`src/rtl/rx_frame_sync_if.sv`:
```
// rx_frame_sync_if: signal bundle between the RF demodulator / RX controller
// and the frame synchronizer.
//   rfin      raw demodulator data, asynchronous to clk
//   en        receive enable; low forces the receiver idle
//   bit_out   last recovered bit, qualified by bit_stb
//   bit_stb   one-cycle strobe per recovered bit
//   sync_det  one-cycle pulse on sync word match
//   pkt_dout  last complete payload, first received bit in the MSB
//   pkt_rec   one-cycle pulse, pkt_dout newly updated
//   busy      high while a payload is being collected
//   err       one-cycle pulse on loss-of-signal abort
// slave is the synchronizer side, master the side that drives rfin/en.
interface rx_frame_sync_if #(
   parameter int PACKET_SIZE = 64
);
   logic                   rfin;
   logic                   en;
   logic                   bit_out;
   logic                   bit_stb;
   logic                   sync_det;
   logic [PACKET_SIZE-1:0] pkt_dout;
   logic                   pkt_rec;
   logic                   busy;
   logic                   err;

   modport master (
      output rfin, en,
      input  bit_out, bit_stb, sync_det, pkt_dout, pkt_rec, busy, err
   );

   modport slave (
      input  rfin, en,
      output bit_out, bit_stb, sync_det, pkt_dout, pkt_rec, busy, err
   );
endinterface

```
`src/rtl/rx_frame_sync.sv`:
```
// rx_frame_sync: synchronizes and oversamples the raw rfin line, recovers NRZ
// bits with edge-based phase alignment, hunts for SYNC_WORD and then collects
// one PACKET_SIZE-bit payload, delivered with a one-cycle pkt_rec pulse.
//   clk    system clock, rising edge
//   rst_n  asynchronous active-low reset
//   bus    rx_frame_sync_if.slave (rfin/en in, recovered bits/packet out)
// All outputs are registered.
module rx_frame_sync #(
   parameter int                  OSR         = 8,
   parameter int                  SYNC_LEN    = 16,
   parameter logic [SYNC_LEN-1:0] SYNC_WORD   = 16'hD391,
   parameter int                  PACKET_SIZE = 64,
   parameter int                  LOSS_BITS   = 16
) (
   input  logic           clk,
   input  logic           rst_n,
   rx_frame_sync_if.slave bus
);
   localparam int PH_W     = $clog2(OSR);
   localparam int CNT_W    = $clog2(PACKET_SIZE + 1);
   localparam int LOSS_LIM = LOSS_BITS * OSR;
   localparam int LC_W     = $clog2(LOSS_LIM + 1);

   typedef enum logic [1:0] {IDLE = 2'd0, HUNT = 2'd1, RECEIVE = 2'd2} state_t;
   state_t state, state_nx;

   logic                   s1, s2, s3;
   logic [PH_W-1:0]        ph;
   logic [SYNC_LEN-1:0]    sync_sr;
   logic [PACKET_SIZE-1:0] pay_sr;
   logic [CNT_W-1:0]       bcnt;
   logic [LC_W-1:0]        lc;

   logic                   edge_det, sample, sync_hit, last_bit, loss_trip;
   logic                   sync_nx, rec_nx, err_nx, busy_nx;
   logic [SYNC_LEN-1:0]    sync_shift;
   logic [PACKET_SIZE-1:0] pay_shift;

   logic                   bit_out_q, bit_stb_q, sync_det_q, pkt_rec_q, busy_q, err_q;
   logic [PACKET_SIZE-1:0] pkt_dout_q;

   assign edge_det   = s2 ^ s3;
   // An edge wins over a coinciding sample phase.
   assign sample     = (state != IDLE) && !edge_det && (ph == PH_W'(OSR / 2));
   assign sync_shift = {sync_sr[SYNC_LEN-2:0], s2};
   assign pay_shift  = {pay_sr[PACKET_SIZE-2:0], s2};
   assign sync_hit   = (state == HUNT) && sample && (sync_shift == SYNC_WORD);
   assign last_bit   = (state == RECEIVE) && sample && (bcnt == CNT_W'(PACKET_SIZE - 1));
   // lc counts clocks since the last edge; trip when the next count reaches the limit.
   assign loss_trip  = (state == RECEIVE) && !edge_det && (lc == LC_W'(LOSS_LIM - 1));

   // state register
   always_ff @(posedge clk or negedge rst_n) begin
      if (!rst_n) state <= IDLE;
      else        state <= state_nx;
   end

   // next state
   always_comb begin
      state_nx = state;
      if (!bus.en) begin
         state_nx = IDLE;
      end else begin
         case (state)
            IDLE:    state_nx = HUNT;
            HUNT:    if (sync_hit) state_nx = RECEIVE;
            RECEIVE: if (last_bit || loss_trip) state_nx = HUNT;
            default: state_nx = IDLE;
         endcase
      end
   end

   // output decode; a completed packet takes precedence over a same-cycle loss trip
   always_comb begin
      sync_nx = bus.en && sync_hit;
      rec_nx  = bus.en && last_bit;
      err_nx  = bus.en && loss_trip && !last_bit;
      // covers the entry cycle and the exit cycle of RECEIVE
      busy_nx = (state == RECEIVE) || (state_nx == RECEIVE);
   end

   always_ff @(posedge clk or negedge rst_n) begin
      if (!rst_n) begin
         s1         <= 1'b0;
         s2         <= 1'b0;
         s3         <= 1'b0;
         ph         <= '0;
         sync_sr    <= '0;
         pay_sr     <= '0;
         bcnt       <= '0;
         lc         <= '0;
         bit_out_q  <= 1'b0;
         bit_stb_q  <= 1'b0;
         sync_det_q <= 1'b0;
         pkt_rec_q  <= 1'b0;
         busy_q     <= 1'b0;
         err_q      <= 1'b0;
         pkt_dout_q <= '0;
      end else begin
         s1 <= bus.rfin;
         s2 <= s1;
         s3 <= s2;

         // The edge cycle itself counts as phase 0, so the first sample lands
         // OSR/2 clocks after the edge is detected.
         if (state == IDLE)              ph <= '0;
         else if (edge_det)              ph <= PH_W'(1);
         else if (ph == PH_W'(OSR - 1))  ph <= '0;
         else                            ph <= ph + PH_W'(1);

         // Sync history only lives in HUNT, so payload bits are never searched.
         if (state != HUNT)  sync_sr <= '0;
         else if (sample)    sync_sr <= sync_hit ? '0 : sync_shift;

         if (state != RECEIVE) begin
            bcnt <= '0;
            lc   <= '0;
         end else begin
            if (sample) begin
               bcnt   <= bcnt + CNT_W'(1);
               pay_sr <= pay_shift;
            end
            lc <= edge_det ? LC_W'(1) : lc + LC_W'(1);
         end

         bit_stb_q  <= sample;
         if (sample) bit_out_q <= s2;
         sync_det_q <= sync_nx;
         pkt_rec_q  <= rec_nx;
         err_q      <= err_nx;
         busy_q     <= busy_nx;
         if (rec_nx) pkt_dout_q <= pay_shift;
      end
   end

   assign bus.bit_out  = bit_out_q;
   assign bus.bit_stb  = bit_stb_q;
   assign bus.sync_det = sync_det_q;
   assign bus.pkt_rec  = pkt_rec_q;
   assign bus.busy     = busy_q;
   assign bus.err      = err_q;
   assign bus.pkt_dout = pkt_dout_q;
endmodule

```
`src/flat_wrapper.sv`:
```
// flat-port wrapper written by rule: the top's interface ports become plain ports
module rx_frame_sync_flat 
#(
   parameter int                  OSR         = 8,
   parameter int                  SYNC_LEN    = 16,
   parameter logic [SYNC_LEN-1:0] SYNC_WORD   = 16'hD391,
   parameter int                  PACKET_SIZE = 64,
   parameter int                  LOSS_BITS   = 16
)
  (clk, rst_n, bus_rfin, bus_en, bus_bit_out, bus_bit_stb, bus_sync_det, bus_pkt_dout, bus_pkt_rec, bus_busy, bus_err);
  rx_frame_sync_if #(.PACKET_SIZE(PACKET_SIZE)) bus_i ();
  input  logic clk;
  input  logic rst_n;
  input wire logic [$bits(bus_i.rfin)-1:0] bus_rfin;
  input wire logic [$bits(bus_i.en)-1:0] bus_en;
  output wire logic [$bits(bus_i.bit_out)-1:0] bus_bit_out;
  output wire logic [$bits(bus_i.bit_stb)-1:0] bus_bit_stb;
  output wire logic [$bits(bus_i.sync_det)-1:0] bus_sync_det;
  output wire logic [$bits(bus_i.pkt_dout)-1:0] bus_pkt_dout;
  output wire logic [$bits(bus_i.pkt_rec)-1:0] bus_pkt_rec;
  output wire logic [$bits(bus_i.busy)-1:0] bus_busy;
  output wire logic [$bits(bus_i.err)-1:0] bus_err;
  assign bus_i.rfin = bus_rfin;
  assign bus_i.en = bus_en;
  assign bus_bit_out = bus_i.bit_out;
  assign bus_bit_stb = bus_i.bit_stb;
  assign bus_sync_det = bus_i.sync_det;
  assign bus_pkt_dout = bus_i.pkt_dout;
  assign bus_pkt_rec = bus_i.pkt_rec;
  assign bus_busy = bus_i.busy;
  assign bus_err = bus_i.err;
  rx_frame_sync #(.OSR(OSR), .SYNC_LEN(SYNC_LEN), .SYNC_WORD(SYNC_WORD), .PACKET_SIZE(PACKET_SIZE), .LOSS_BITS(LOSS_BITS)) u_core (.clk(clk), .rst_n(rst_n), .bus(bus_i));
endmodule
```
`config.mk`:
```
export PLATFORM = ihp-sg13g2
export DESIGN_NAME = rx_frame_sync_flat
export DESIGN_NICKNAME = d
export VERILOG_FILES = /design/src/rtl/rx_frame_sync_if.sv /design/src/rtl/rx_frame_sync.sv /design/src/flat_wrapper.sv
export SDC_FILE = /design/constraint.sdc
export NUM_CORES = 1
export LEC_CHECK = 0
export BUFFER_PORTS_ARGS = -buffer_cell sg13g2_buf_4
export CAP_MARGIN = 20
export CORE_MARGIN = 22
export CORE_UTILIZATION = 48
export CTS_CLUSTER_DIAMETER = 80
export CTS_CLUSTER_SIZE = 8
export DETAILED_ROUTE_END_ITERATION = 16
export PLACE_DENSITY = 0.7
export SYNTH_ARGS = -nofsm -noshare
export SYNTH_HDL_FRONTEND = slang
export SYNTH_SLANG_ARGS = --single-unit
```
`constraint.sdc`:
```
create_clock -name clk -period 1.9 [get_ports clk]
set_clock_uncertainty 0.2 [all_clocks]
set_input_delay 0 -clock clk [delete_from_list [all_inputs] [get_ports clk]]
set_output_delay 0 -clock clk [all_outputs]
set_load 0.02 [all_outputs]
```
Word-level counts from Yosys, hierarchy flattened. Index checks and enable logic that the tools add are counted.

Add/sub/neg operators: 3. Equality and inequality tests: 10. Muxes and demuxes: 14. Bitwise operators: 2. Reductions and logical operators: 21.

Operator list (number): 15-bit two-way mux (3); 16-bit == test (second input constant) (1); 8-bit two-way mux (2); 7-bit two-way mux (2); 1-bit logical AND (12); 3-bit two-way mux (3); 8-bit by 1-bit adder with 8-bit output (second input constant) (1); 8-bit by 7-bit == test with 1-bit output (second input constant) (1); 7-bit by 1-bit adder with 7-bit output (second input constant) (1); 7-bit by 6-bit == test with 1-bit output (second input constant) (1); 3-bit == test (second input constant) (2); 2-bit two-way mux (3); 2-bit one-hot mux with 3 select lines (1); 2-bit nonzero test (3); 2-bit == test (second input constant) (2); 3-bit by 1-bit adder with 3-bit output (second input constant) (1); 2-bit by 1-bit == test with 1-bit output (second input constant) (1); 1-bit zero test (2); 2-bit zero test (1); 1-bit logical OR (2); 2-bit by 1-bit inequality test with 1-bit output (second input constant) (1); 2-bit inequality test (second input constant) (1); 2-bit AND reduction (1); 1-bit inverter (1); 1-bit bitwise XOR (1).

Flip-flop bits (word level): 171. Output and inout bits: 70.

Depth between registers and ports, before layout. Gate-level depths: netlist of the first run.

Depth after elaboration: 12. Gate-level depth with buffers: 8.

Worst setup path before layout of the first run. OpenSTA, ideal clock, no wires.

Path type: reg2reg. Start: register u_core.s2. End: register u_core.pkt_dout_q[0] (netlist: u_core.bus.pkt_dout[0]). Data arrival time: 1.124 ns. Data required time: 1.581 ns. Slack: 0.457 ns. Cell stages (with the launch flop): 9. Cells stage by stage: dfrbpq_1 xnor2_1 nand4_1 buf_1 inv_1 nand3_1 buf_8 buf_16 mux2_1.

Longest elaborated chain between the ends: 7.

Ends and longest elaborated chain: start: declaration (RTL line rx_frame_sync.sv:27) `logic s1, s2, s3;`; start signal: assignment (RTL line rx_frame_sync.sv:85) `s2 <= 1'b0;`; start signal: assignment (RTL line rx_frame_sync.sv:101) `s2 <= s1;`; 1-bit bitwise XOR (RTL line rx_frame_sync.sv:42) `assign edge_det = s2 ^ s3;`; 1-bit zero test (RTL line rx_frame_sync.sv:44) `assign sample = (state != IDLE) && !edge_det && (ph == PH_W'(OSR / 2));`; 1-bit logical AND (2 in series) (RTL line rx_frame_sync.sv:44); 1-bit logical AND (2 in series) (RTL line rx_frame_sync.sv:48) `assign last_bit = (state == RECEIVE) && sample && (bcnt == CNT_W'(PACKET_SIZE - 1));`; 1-bit logical AND (RTL line rx_frame_sync.sv:76) `rec_nx = bus.en && last_bit;`; end signal: assignment (RTL line rx_frame_sync.sv:132) `if (rec_nx) pkt_dout_q <= pay_shift;`; end: declaration (RTL line rx_frame_sync.sv:40) `logic [PACKET_SIZE-1:0] pkt_dout_q;`.

Parallel ways exist; a longest one is shown, timed or not. A chain may end at the register's enable or synchronous reset.

Worst setup path in the final report of the first run.
Start: register u_core.state[1]. End: register u_core.pkt_dout_q[41] (netlist: u_core.bus.pkt_dout[41]).

Longest elaborated chain between the ends: 6. Elaborated cells between the ends (all ways): 7.

Ends and longest elaborated chain: start: declaration (RTL line rx_frame_sync.sv:25) `state_t state, state_nx;`; start signal: assignment (RTL line rx_frame_sync.sv:55) `else state <= state_nx;`; 2-bit nonzero test (RTL line rx_frame_sync.sv:44); 1-bit logical AND (2 in series) (RTL line rx_frame_sync.sv:44); 1-bit logical AND (*) (2 in series) (RTL line rx_frame_sync.sv:48); 1-bit logical AND (*) (RTL line rx_frame_sync.sv:76).

Mark *: on every way between the ends. The rest lies on a longest branch, timed or not.

==> run metrics, run 1 <==
status finished, violations left; failing checks fanout limit; vias in the first global route 4,253; Synth Net Count 458; Comb pwr share 0.011; final-report setup violation count 0; Layout area overhead 22.3%; starting density of the core 0.486; fillers 1,204; YS warnings 1; maxcap violations 0; Non-Filler Instances 633; n_diodes 0; chip height 204 um; via count 3,861; RSZ-0062 raised after global routing false; CP arrival 1.68 ns; Psw 0.00120 W; Seq pwr share 0.567; CTS tree done; WP buf/inv 3; minimum clock period 1.63 ns; die area 41,700 um2; worst-skew pair later-pin latency 0.37 ns; sw frac 0.139; critical path capture point type flop; RePlAce Congestion 0.528; H-Tree Level Count 5; Yosys cell types 28; DRT iter0 DRCs 186; Detail Placement HPWL 13,100 um; clk buf depth 3; final hold vios 0; largest net degree at the start of global routing 17; I/O pins 74; per-cell routed wire length 28.4 um; Setup CP Type reg -> reg; pwr/cell area 572 nW/um2; Die W 204 um; Syn Std Cell Area 12,300 um2; nets 628; Power Internal 0.00742 W; clock buffer count from CTS 49; pins over their fanout limit 1; Worst path slowest cell dfrbpq_1; clock network power share 0.423; GR Overflow Total 0; Tapcells 0; Inst Count DP 561; post-synthesis register bit count 171; CTS Sinks 171; Worst-path clk slew 0.03 ns; crit-path cells nor2b_1 -> nand4_1 -> inv_1 -> nand3_1 -> buf_2 -> buf_1 -> mux2_1; initial antenna violation count 0; number of port buffers 73; Initial DRT Pass Iterations 4; Post-Syn Instances 454; drc violations 0; Worst path top cell family by delay simple AND/OR/NAND/NOR gates; Core Area 25,400 um2; DRT antenna net count 0; slew margin rel. 0.844; Hold WS 0.000545 ns; vias per cell 6.10; CP max stage delay 0.24 ns; first-pass GRT wire length 28,400 um; hold crit path type reg -> reg; Worst-Margin Slew 0.392 ns; Pleak 774 nW; period utilization 0.858; Data required, critical path 1.95 ns; Max VDD drop 6.39 mV; Main synth FF type dfrbpq_1; Max Transition Viols Final 0; Routed WL 18,000 um; Max Clock Freq 0.613 GHz; CP Launch Type flop; root buffer cell buf_8; crit-path max FO 8; mean post-synth cell area 27.1 um2; row cnt 42; Total GRT Usage 0.0587; share of layout cells above drive strength 1 0.201; sequential area share after synthesis 0.680
stage by stage:
step / util / area, um2 / worst slack, ns / total power [W] / TNS, ns
3_3_place_gp: 0.527 / 13400 / 0.105 / 0.00501 / 0
5_1_grt: 0.594 / 15100 / 0.119 / 0.00883 / 0
4_1_cts: 0.592 / 15000 / 0.106 / 0.00866 / 0
6_report: 0.594 / 15100 / 0.270 / 0.00862 / 0
3_5_place_dp: 0.527 / 13400 / -0.0107 / 0.00501 / -0.0555
2_1_floorplan: - / 12300 / 0.457 / 0.00494 / 0
synth_stat cells, drive strengths merged, types with 3 or more instances:
library cell | count | area [um2]
a22oi | 8 | 86.8
and2 | 3 | 27.2
and4 | 3 | 43.5
buf | 23 | 437
dfrbpq | 171 | 8380
inv | 19 | 103
mux2 | 126 | 2290
nand2 | 20 | 145
nand2b | 4 | 36.3
nand3 | 4 | 36.3
nand4 | 7 | 76.2
nor2 | 24 | 178
nor2b | 4 | 36.3
o21ai | 12 | 109
xnor2 | 7 | 102
xor2 | 10 | 145
final timing paths:
check,to,start,slack [ns],cells past startpoint
max,u_core.bus.pkt_dout[41]$_DFFE_PN0P_,u_core.state[1]$_DFF_PN0_,0.27,7
min,u_core.s2$_DFF_PN0_,u_core.s1$_DFF_PN0_,0.0005,0
max reg2reg,u_core.bus.pkt_dout[41]$_DFFE_PN0P_,u_core.state[1]$_DFF_PN0_,0.27,7
min reg2reg,u_core.s2$_DFF_PN0_,u_core.s1$_DFF_PN0_,0.0005,0
max in group asynchronous,u_core.bus.pkt_dout[55]$_DFFE_PN0P_,rst_n,0.82,5
min in group asynchronous,u_core.bcnt[1]$_DFFE_PN0P_,rst_n,0.15,3
cells by family after synthesis:
kind of cell / count (synthesis) / share of synthesized area
xor gates and xnor gates: 17 / 0.0200
AOI/OAI and AO/OA: 23 / 0.0184
muxes: 126 / 0.186
buffers and inverters: 42 / 0.0439
DFF: 171 / 0.680
and+or+nand+nor: 75 / 0.0524
power by group through the flow:
stage | Combinational [W] | Sequential, W | Clock (W)
6_report | 0.0000930 | 0.00489 | 0.00364
5_1_grt | 0.000103 | 0.00488 | 0.00384
4_1_cts | 0.0000913 | 0.00488 | 0.00369
3_5_place_dp | 0.0000831 | 0.00493 | 0
3_3_place_gp | 0.0000805 | 0.00493 | 0
2_1_floorplan | 0.0000145 | 0.00493 | 0
placed cells by master (no fill, tap or decap), types with 7 or more instances in the layout:
master | netlist | final
a22oi_1 | 8 | 8
buf_1 | 5 | 59
buf_16 | 6 | 16
buf_4 | 1 | 73
buf_8 | 1 | 33
dfrbpq_1 | 171 | 171
inv_1 | 19 | 30
mux2_1 | 126 | 126
nand2_1 | 20 | 20
nand4_1 | 7 | 7
nor2_1 | 23 | 23
o21ai_1 | 12 | 12
xnor2_1 | 7 | 7
xor2_1 | 10 | 10
repair_timing:
action                                  4_1_cts  5_1_grt
hold buffers                                  6        0
setup buffers                                 1        5
gates resized for setup                       0        0
endpoints found under the setup margin       12       26
pin swaps                                     1        2
endpoints found under the hold margin        63        0
metal layers:
metal	vias to the layer above	track usage	wire length [um]
Metal3	28	0.0932	8010
Metal2	1773	0.147	9850
Metal1	2060	-	-
Metal4	0	0	93
Metal5	-	0	0
registers in the layout, indices dropped and copies added (netlist names):
register             count
u_core.bus.pkt_rec       1
u_core.bcnt              7
u_core.pay_sr           63
u_core.state             2
u_core.lc                8
u_core.s2                1
u_core.bus.sync_det      1
u_core.bus.pkt_dout     64
u_core.bus.err           1
u_core.s1                1
u_core.ph                3
u_core.s3                1
u_core.bus.bit_stb       1
u_core.bus.busy          1
u_core.sync_sr          15
u_core.bus.bit_out       1
layout make-up:
type                            count  area [um2]  share of cell area
Multi-Input combinational cell    241        3410               0.226
Inverter                           19         103             0.00686
Timing Repair Buffer              142        1620               0.108
Clock inverter                     11        59.9             0.00397
Sequential cell                   171        8380               0.556
Clock buffer                       49        1500              0.0998
(Power assumes the default switching activity.)
==> run 2: changes to the inputs <==
==> constraint.sdc (replaced) <==
create_clock -name clk -period 2 [get_ports clk]
set_clock_uncertainty 0.2 [all_clocks]
set_input_delay 0 -clock clk [delete_from_list [all_inputs] [get_ports clk]]
set_output_delay 0 -clock clk [all_outputs]
set_load 0.01 [all_outputs]
==> run 2 against run 1 <==
The flow still finishes with violations (fanout limit). Fmax is 0.45% lower. Routed wire length about the same. Sequential share of layout area rose by 0.11 points. Final cell count shrank 0.95%. Die area unchanged. Power fell by 4.9%. Critical path depth stayed put. Register-to-register slack improved by 0.09 ns. Clock-buffer cell count unchanged. Sequential power is 5.1% lower. Critical path type unchanged. Highest routed layer unchanged.
==> run metrics, run 2 (same netlist as run 1, synthesis figures left out) <==
status finished, violations left; failing checks fanout limit; total negative slack 0 ns; CTS tree done; CTS Sinks 171; max reg flops 64; crit-path max FO 8; final hold vios 0; Max Transition Viols Final 0; Worst Setup SP u_core.s2$_DFF_PN0_; critical path capture point type flop; Reg2Reg Launch Point u_core.s2$_DFF_PN0_; Max VDD drop 5.57 mV; Die W 204 um; H-Tree Level Count 5; worst-case reg-to-reg path depth 7; Post-Place Setup Slack 0.374 ns; r2r setup slk 0.36 ns; drc violations 0; Initial DRT Pass Iterations 7; Non-Filler Instances 627; largest net degree at the start of global routing 17; root buffer cell buf_8; Hold Path Stages 4; Max Clock Freq 0.611 GHz; hold path start bus_en; n_diodes 0; via count 3,766; DRT iter0 DRCs 137; setup repair bufs after CTS 0; slew margin rel. 0.837; vias per cell 6.01; per-cell routed wire length 28.6 um; pwr/cell area 545 nW/um2; Inst Count DP 560; minimum clock period 1.64 ns; hold crit path type in -> reg; maxcap violations 0; Layout area overhead 22.1%; Tapcells 0; worst setup margin 0.363 ns; DRT antenna net count 0; RePlAce Congestion 0.512; commonest cells after routing, fill and taps aside dfrbpq_1 (171), mux2_1 (126), buf_4 (73); post-route cell area 15,000 um2; I/O pins 74; # resized after CTS 0; die area 41,700 um2; share of layout cells above drive strength 1 0.207; fillers 1,201; Worst-Margin Slew 0.409 ns; final-report setup violation count 0; first-pass GRT wire length 28,400 um; clk buf depth 3; initial antenna violation count 0; starting density of the core 0.486; Core Area 25,400 um2; worst-skew pair later-pin latency 0.37 ns; GR Overflow Total 0; clock buffer count from CTS 49; Setup CP Type reg -> reg; Pleak 776 nW; chip height 204 um; DP Area 13,400 um2; row cnt 42; Routed WL 17,900 um; RSZ-0062 raised after global routing false; most common cell after layout, fill and taps aside dfrbpq_1; pins over their fanout limit 1; Detail Placement HPWL 13,000 um; Design Power 0.00820 W; period utilization 0.819; vias in the first global route 4,231; number of port buffers 73; CP arrival 1.69 ns; Worst-path clk slew 0.03 ns; Total GRT Usage 0.0590; hold path endpoint u_core.state[1]$_DFF_PN0_; CP Launch Type flop; Data required, critical path 2.05 ns; R2R Path End u_core.sync_sr[13]$_DFFE_PN0P_; nets 622
## run 2: per-stage QoR
stage	hold WS, ns	util
floorplan	-0.168	-
global placement	-0.107	0.527
detailed placement	-0.108	0.527
CTS	0.00152	0.592
global route	0.0364	0.593
finish	0.0282	0.593
## run 2: worst max path at each step
stage | endpoint | slack, ns | depth (start not counted)
detailed placement | u_core.sync_sr[6]$_DFFE_PN0P_ | 0.37 | 7
global placement | u_core.bus.pkt_dout[27]$_DFFE_PN0P_ | 0.43 | 6
finish | u_core.sync_sr[13]$_DFFE_PN0P_ | 0.36 | 7
CTS | u_core.sync_sr[13]$_DFFE_PN0P_ | 0.38 | 7
global route | u_core.sync_sr[6]$_DFFE_PN0P_ | 0.22 | 7
floorplan | u_core.bus.pkt_dout[0]$_DFFE_PN0P_ | 0.56 | 8
## run 2: final cells by class
cell class	count	area [um2]	share of cell area
clock inverters	11	59.9	0.00398
clock buffers	49	1500	0.100
repair buffers	136	1590	0.106
flip-flops and latches	171	8380	0.557
multi-input cells	241	3410	0.226
inverters	19	103	0.00687
## run 2: critical path, stage by stage, from the launching register on
cell      delay [ns]
dfrbpq_1        0.23
xnor2_1         0.13
buf_1           0.17
nand4_1         0.27
nor2b_1         0.20
buf_1           0.17
a22oi_1         0.11
inv_1           0.05
## run 2: power breakdown
group,internal [W],switching [W]
Clock,0.00239,0.00109
Combinational,0.0000265,0.0000591
Sequential,0.00464,0.00000458
Total,0.00705,0.00115
## run 2: metal layers
metal / share of wire / wire (um) / GRT usage / up-vias
Metal2: 0.55 / 9910 / 0.145 / 1712
Metal3: 0.44 / 7980 / 0.0960 / 16
Metal1: - / - / - / 2038
Metal5: 0 / 0 / 0 / -
Metal4: 0.0030 / 54 / 0 / 0
## run 2: what timing repair did
item                       in CTS  in global routing
hold buffers                    6                  1
setup endpoints to repair       0                  0
hold endpoints to repair       65                  1
==> run 3: changes to the inputs <==
- PLACE_DENSITY: 0.7 -> 0.73
- clock period: 2 -> 1.4 ns (I/O delays scaled with it)
==> run 3 against run 2 <==
The flow finishes with violations (hold timing, fanout limit). Routed wire length up 3.2%. Fmax grew 18%. Sequential power increased by 43%. Sequential cell count unchanged. Final area up 4.0%. Critical path type unchanged.
==> run metrics, run 3 (same netlist as run 1, synthesis figures left out) <==
crit-path cells xnor2_1 -> nand4_1 -> inv_1 -> nand3_1 -> buf_4 -> buf_8 -> buf_8 -> mux2_1; Max VDD drop 9.49 mV; slew margin rel. 0.908; CP arrival 1.44 ns; RSZ-0062 raised after global routing true; Total GRT Usage 0.0607; minimum clock period 1.39 ns; crit-path max FO 8; pins over their fanout limit 1; Layout area overhead 26.9%; Worst path slowest cell dfrbpq_1; drc violations 0; clock buffer count from CTS 49; row cnt 42; hold path endpoint u_core.s2$_DFF_PN0_; first-pass GRT wire length 29,400 um; Hold WS -0.00479 ns; Reg area 8380 um2; worst-skew pair later-pin latency 0.37 ns; root buffer cell buf_8; CTS Sinks 171; Data required, critical path 1.45 ns; DRT antenna net count 0; R2R Path End u_core.bus.pkt_dout[15]$_DFFE_PN0P_; worst setup margin 0.00655 ns; worst-case reg-to-reg path depth 8; I/O pins 74; DRT iter0 DRCs 172; CP Launch Type flop; GR Overflow Total 0; Max Transition Viols Final 0; clk buf depth 3; H-Tree Level Count 5; vias per cell 6.04; status finished, violations left; CP max stage delay 0.19 ns; period utilization 0.995; starting density of the core 0.486; Core Area 25,400 um2; Top cell by count, worst path buf_8; vias in the first global route 4,370; Hold Path Stages 0; commonest cells after routing, fill and taps aside dfrbpq_1 (170), mux2_1 (126), buf_4 (84); via count 3,971; Reg2Reg Launch Point u_core.s3$_DFF_PN0_; Setup CP Type reg -> reg; Post-Place Setup Slack -0.0733 ns; initial antenna violation count 0; Tapcells 0; Worst-Margin Slew 0.230 ns; maxcap violations 0; share of layout cells above drive strength 1 0.253; area of the multi-input gates 3430 um2; per-cell routed wire length 28.2 um; chip height 204 um; Initial DRT Pass Iterations 4; largest net degree at the start of global routing 17; pwr/cell area 750 nW/um2; CTS tree done; fillers 1,114; final-report setup violation count 0; Detail Placement HPWL 13,000 um; Max Clock Freq 0.718 GHz; RePlAce Congestion 0.508; n_diodes 0; die area 41,700 um2; failing checks hold timing, fanout limit; nets 652; Worst-path clk slew 0.03 ns; max reg flops 64; hold path start u_core.s1$_DFF_PN0_; Die W 204 um; r2r setup slk 0.007 ns; number of port buffers 73; Routed WL 18,500 um; Pleak 760 nW; hold crit path type reg -> reg; final hold vios 1; critical path capture point type flop; most common cell after layout, fill and taps aside dfrbpq_1
run 3: cell count changes in the layout (fill, tap and decap cells not counted), moves of 2 or more:
| cell | change |
|---|---|
| buf_1 | +2 |
| buf_16 | +3 |
| buf_2 | +6 |
| buf_4 | +11 |
| buf_8 | +10 |
| dlygate4sd3_1 | -2 |
run 3: how the worst max path moves through the flow:
stage	slack (ns)	depth (start not counted)	endpoint	startpoint
3_5_place_dp	-0.07	7	u_core.sync_sr[9]$_DFFE_PN0P_	u_core.ph[1]$_DFF_PN0_
5_1_grt	-0.07	8	u_core.bus.pkt_dout[6]$_DFFE_PN0P_	u_core.s2$_DFF_PN0_
3_3_place_gp	-0.009	7	u_core.sync_sr[9]$_DFFE_PN0P_	u_core.ph[1]$_DFF_PN0_
4_1_cts	0.005	6	u_core.bus.pkt_dout[10]$_DFFE_PN0P_	u_core.bcnt[3]$_DFFE_PN0P_
2_1_floorplan	0.009	8	u_core.bus.pkt_dout[0]$_DFFE_PN0P_	u_core.s2$_DFF_PN0_
6_report	0.007	8	u_core.bus.pkt_dout[15]$_DFFE_PN0P_	u_core.s3$_DFF_PN0_
run 3: power breakdown:
part	internal, W	switching (W)
sequential	0.00662	0.00000485
combinational	0.0000492	0.0000941
clock	0.00341	0.00155
total	0.0101	0.00165
run 3: repair_timing:
item,in CTS,in global routing
endpoints found under the hold margin,93,0
hold buffers,5,0
resized for setup,11,34
pin swaps,1,10
setup buffers,3,11
endpoints found under the setup margin,71,116
run 3: layer usage:
metal / global-route usage / routed length, um / vias up
Metal1: - / - / 2105
Metal4: 0.00117 / 380 / 0
Metal3: 0.0946 / 8060 / 57
Metal5: 0 / 0 / -
Metal2: 0.154 / 10100 / 1809
run 3: critical path, delay by kind of cell (launching register included):
| family | cells | cell delay [ns] |
|---|---|---|
| DFF | 1 | 0.19 |
| muxes | 1 | 0.13 |
| and+or+nand+nor | 2 | 0.26 |
| buffers and inverters | 4 | 0.36 |
| xor gates and xnor gates | 1 | 0.15 |
run 3: final cells by class:
class / instances / area share
timing repair buffer: 166 / 0.138
clock inverter: 11 / 0.00383
clock buffer: 49 / 0.0962
multi-input combinational: 241 / 0.219
inverter: 19 / 0.00661
sequential: 171 / 0.536
run 3: through the flow:
step | instances | total power, W | setup TNS [ns] | util | instance area, um2
3_3_place_gp | 578 | 0.00681 | -0.0176 | 0.535 | 13600
5_1_grt | 657 | 0.0120 | -3.53 | 0.616 | 15600
3_5_place_dp | 578 | 0.00681 | -1.70 | 0.535 | 13600
6_report | 657 | 0.0117 | 0 | 0.616 | 15600
2_1_floorplan | 454 | 0.00671 | 0 | - | 12300
4_1_cts | 646 | 0.0118 | 0 | 0.603 | 15300
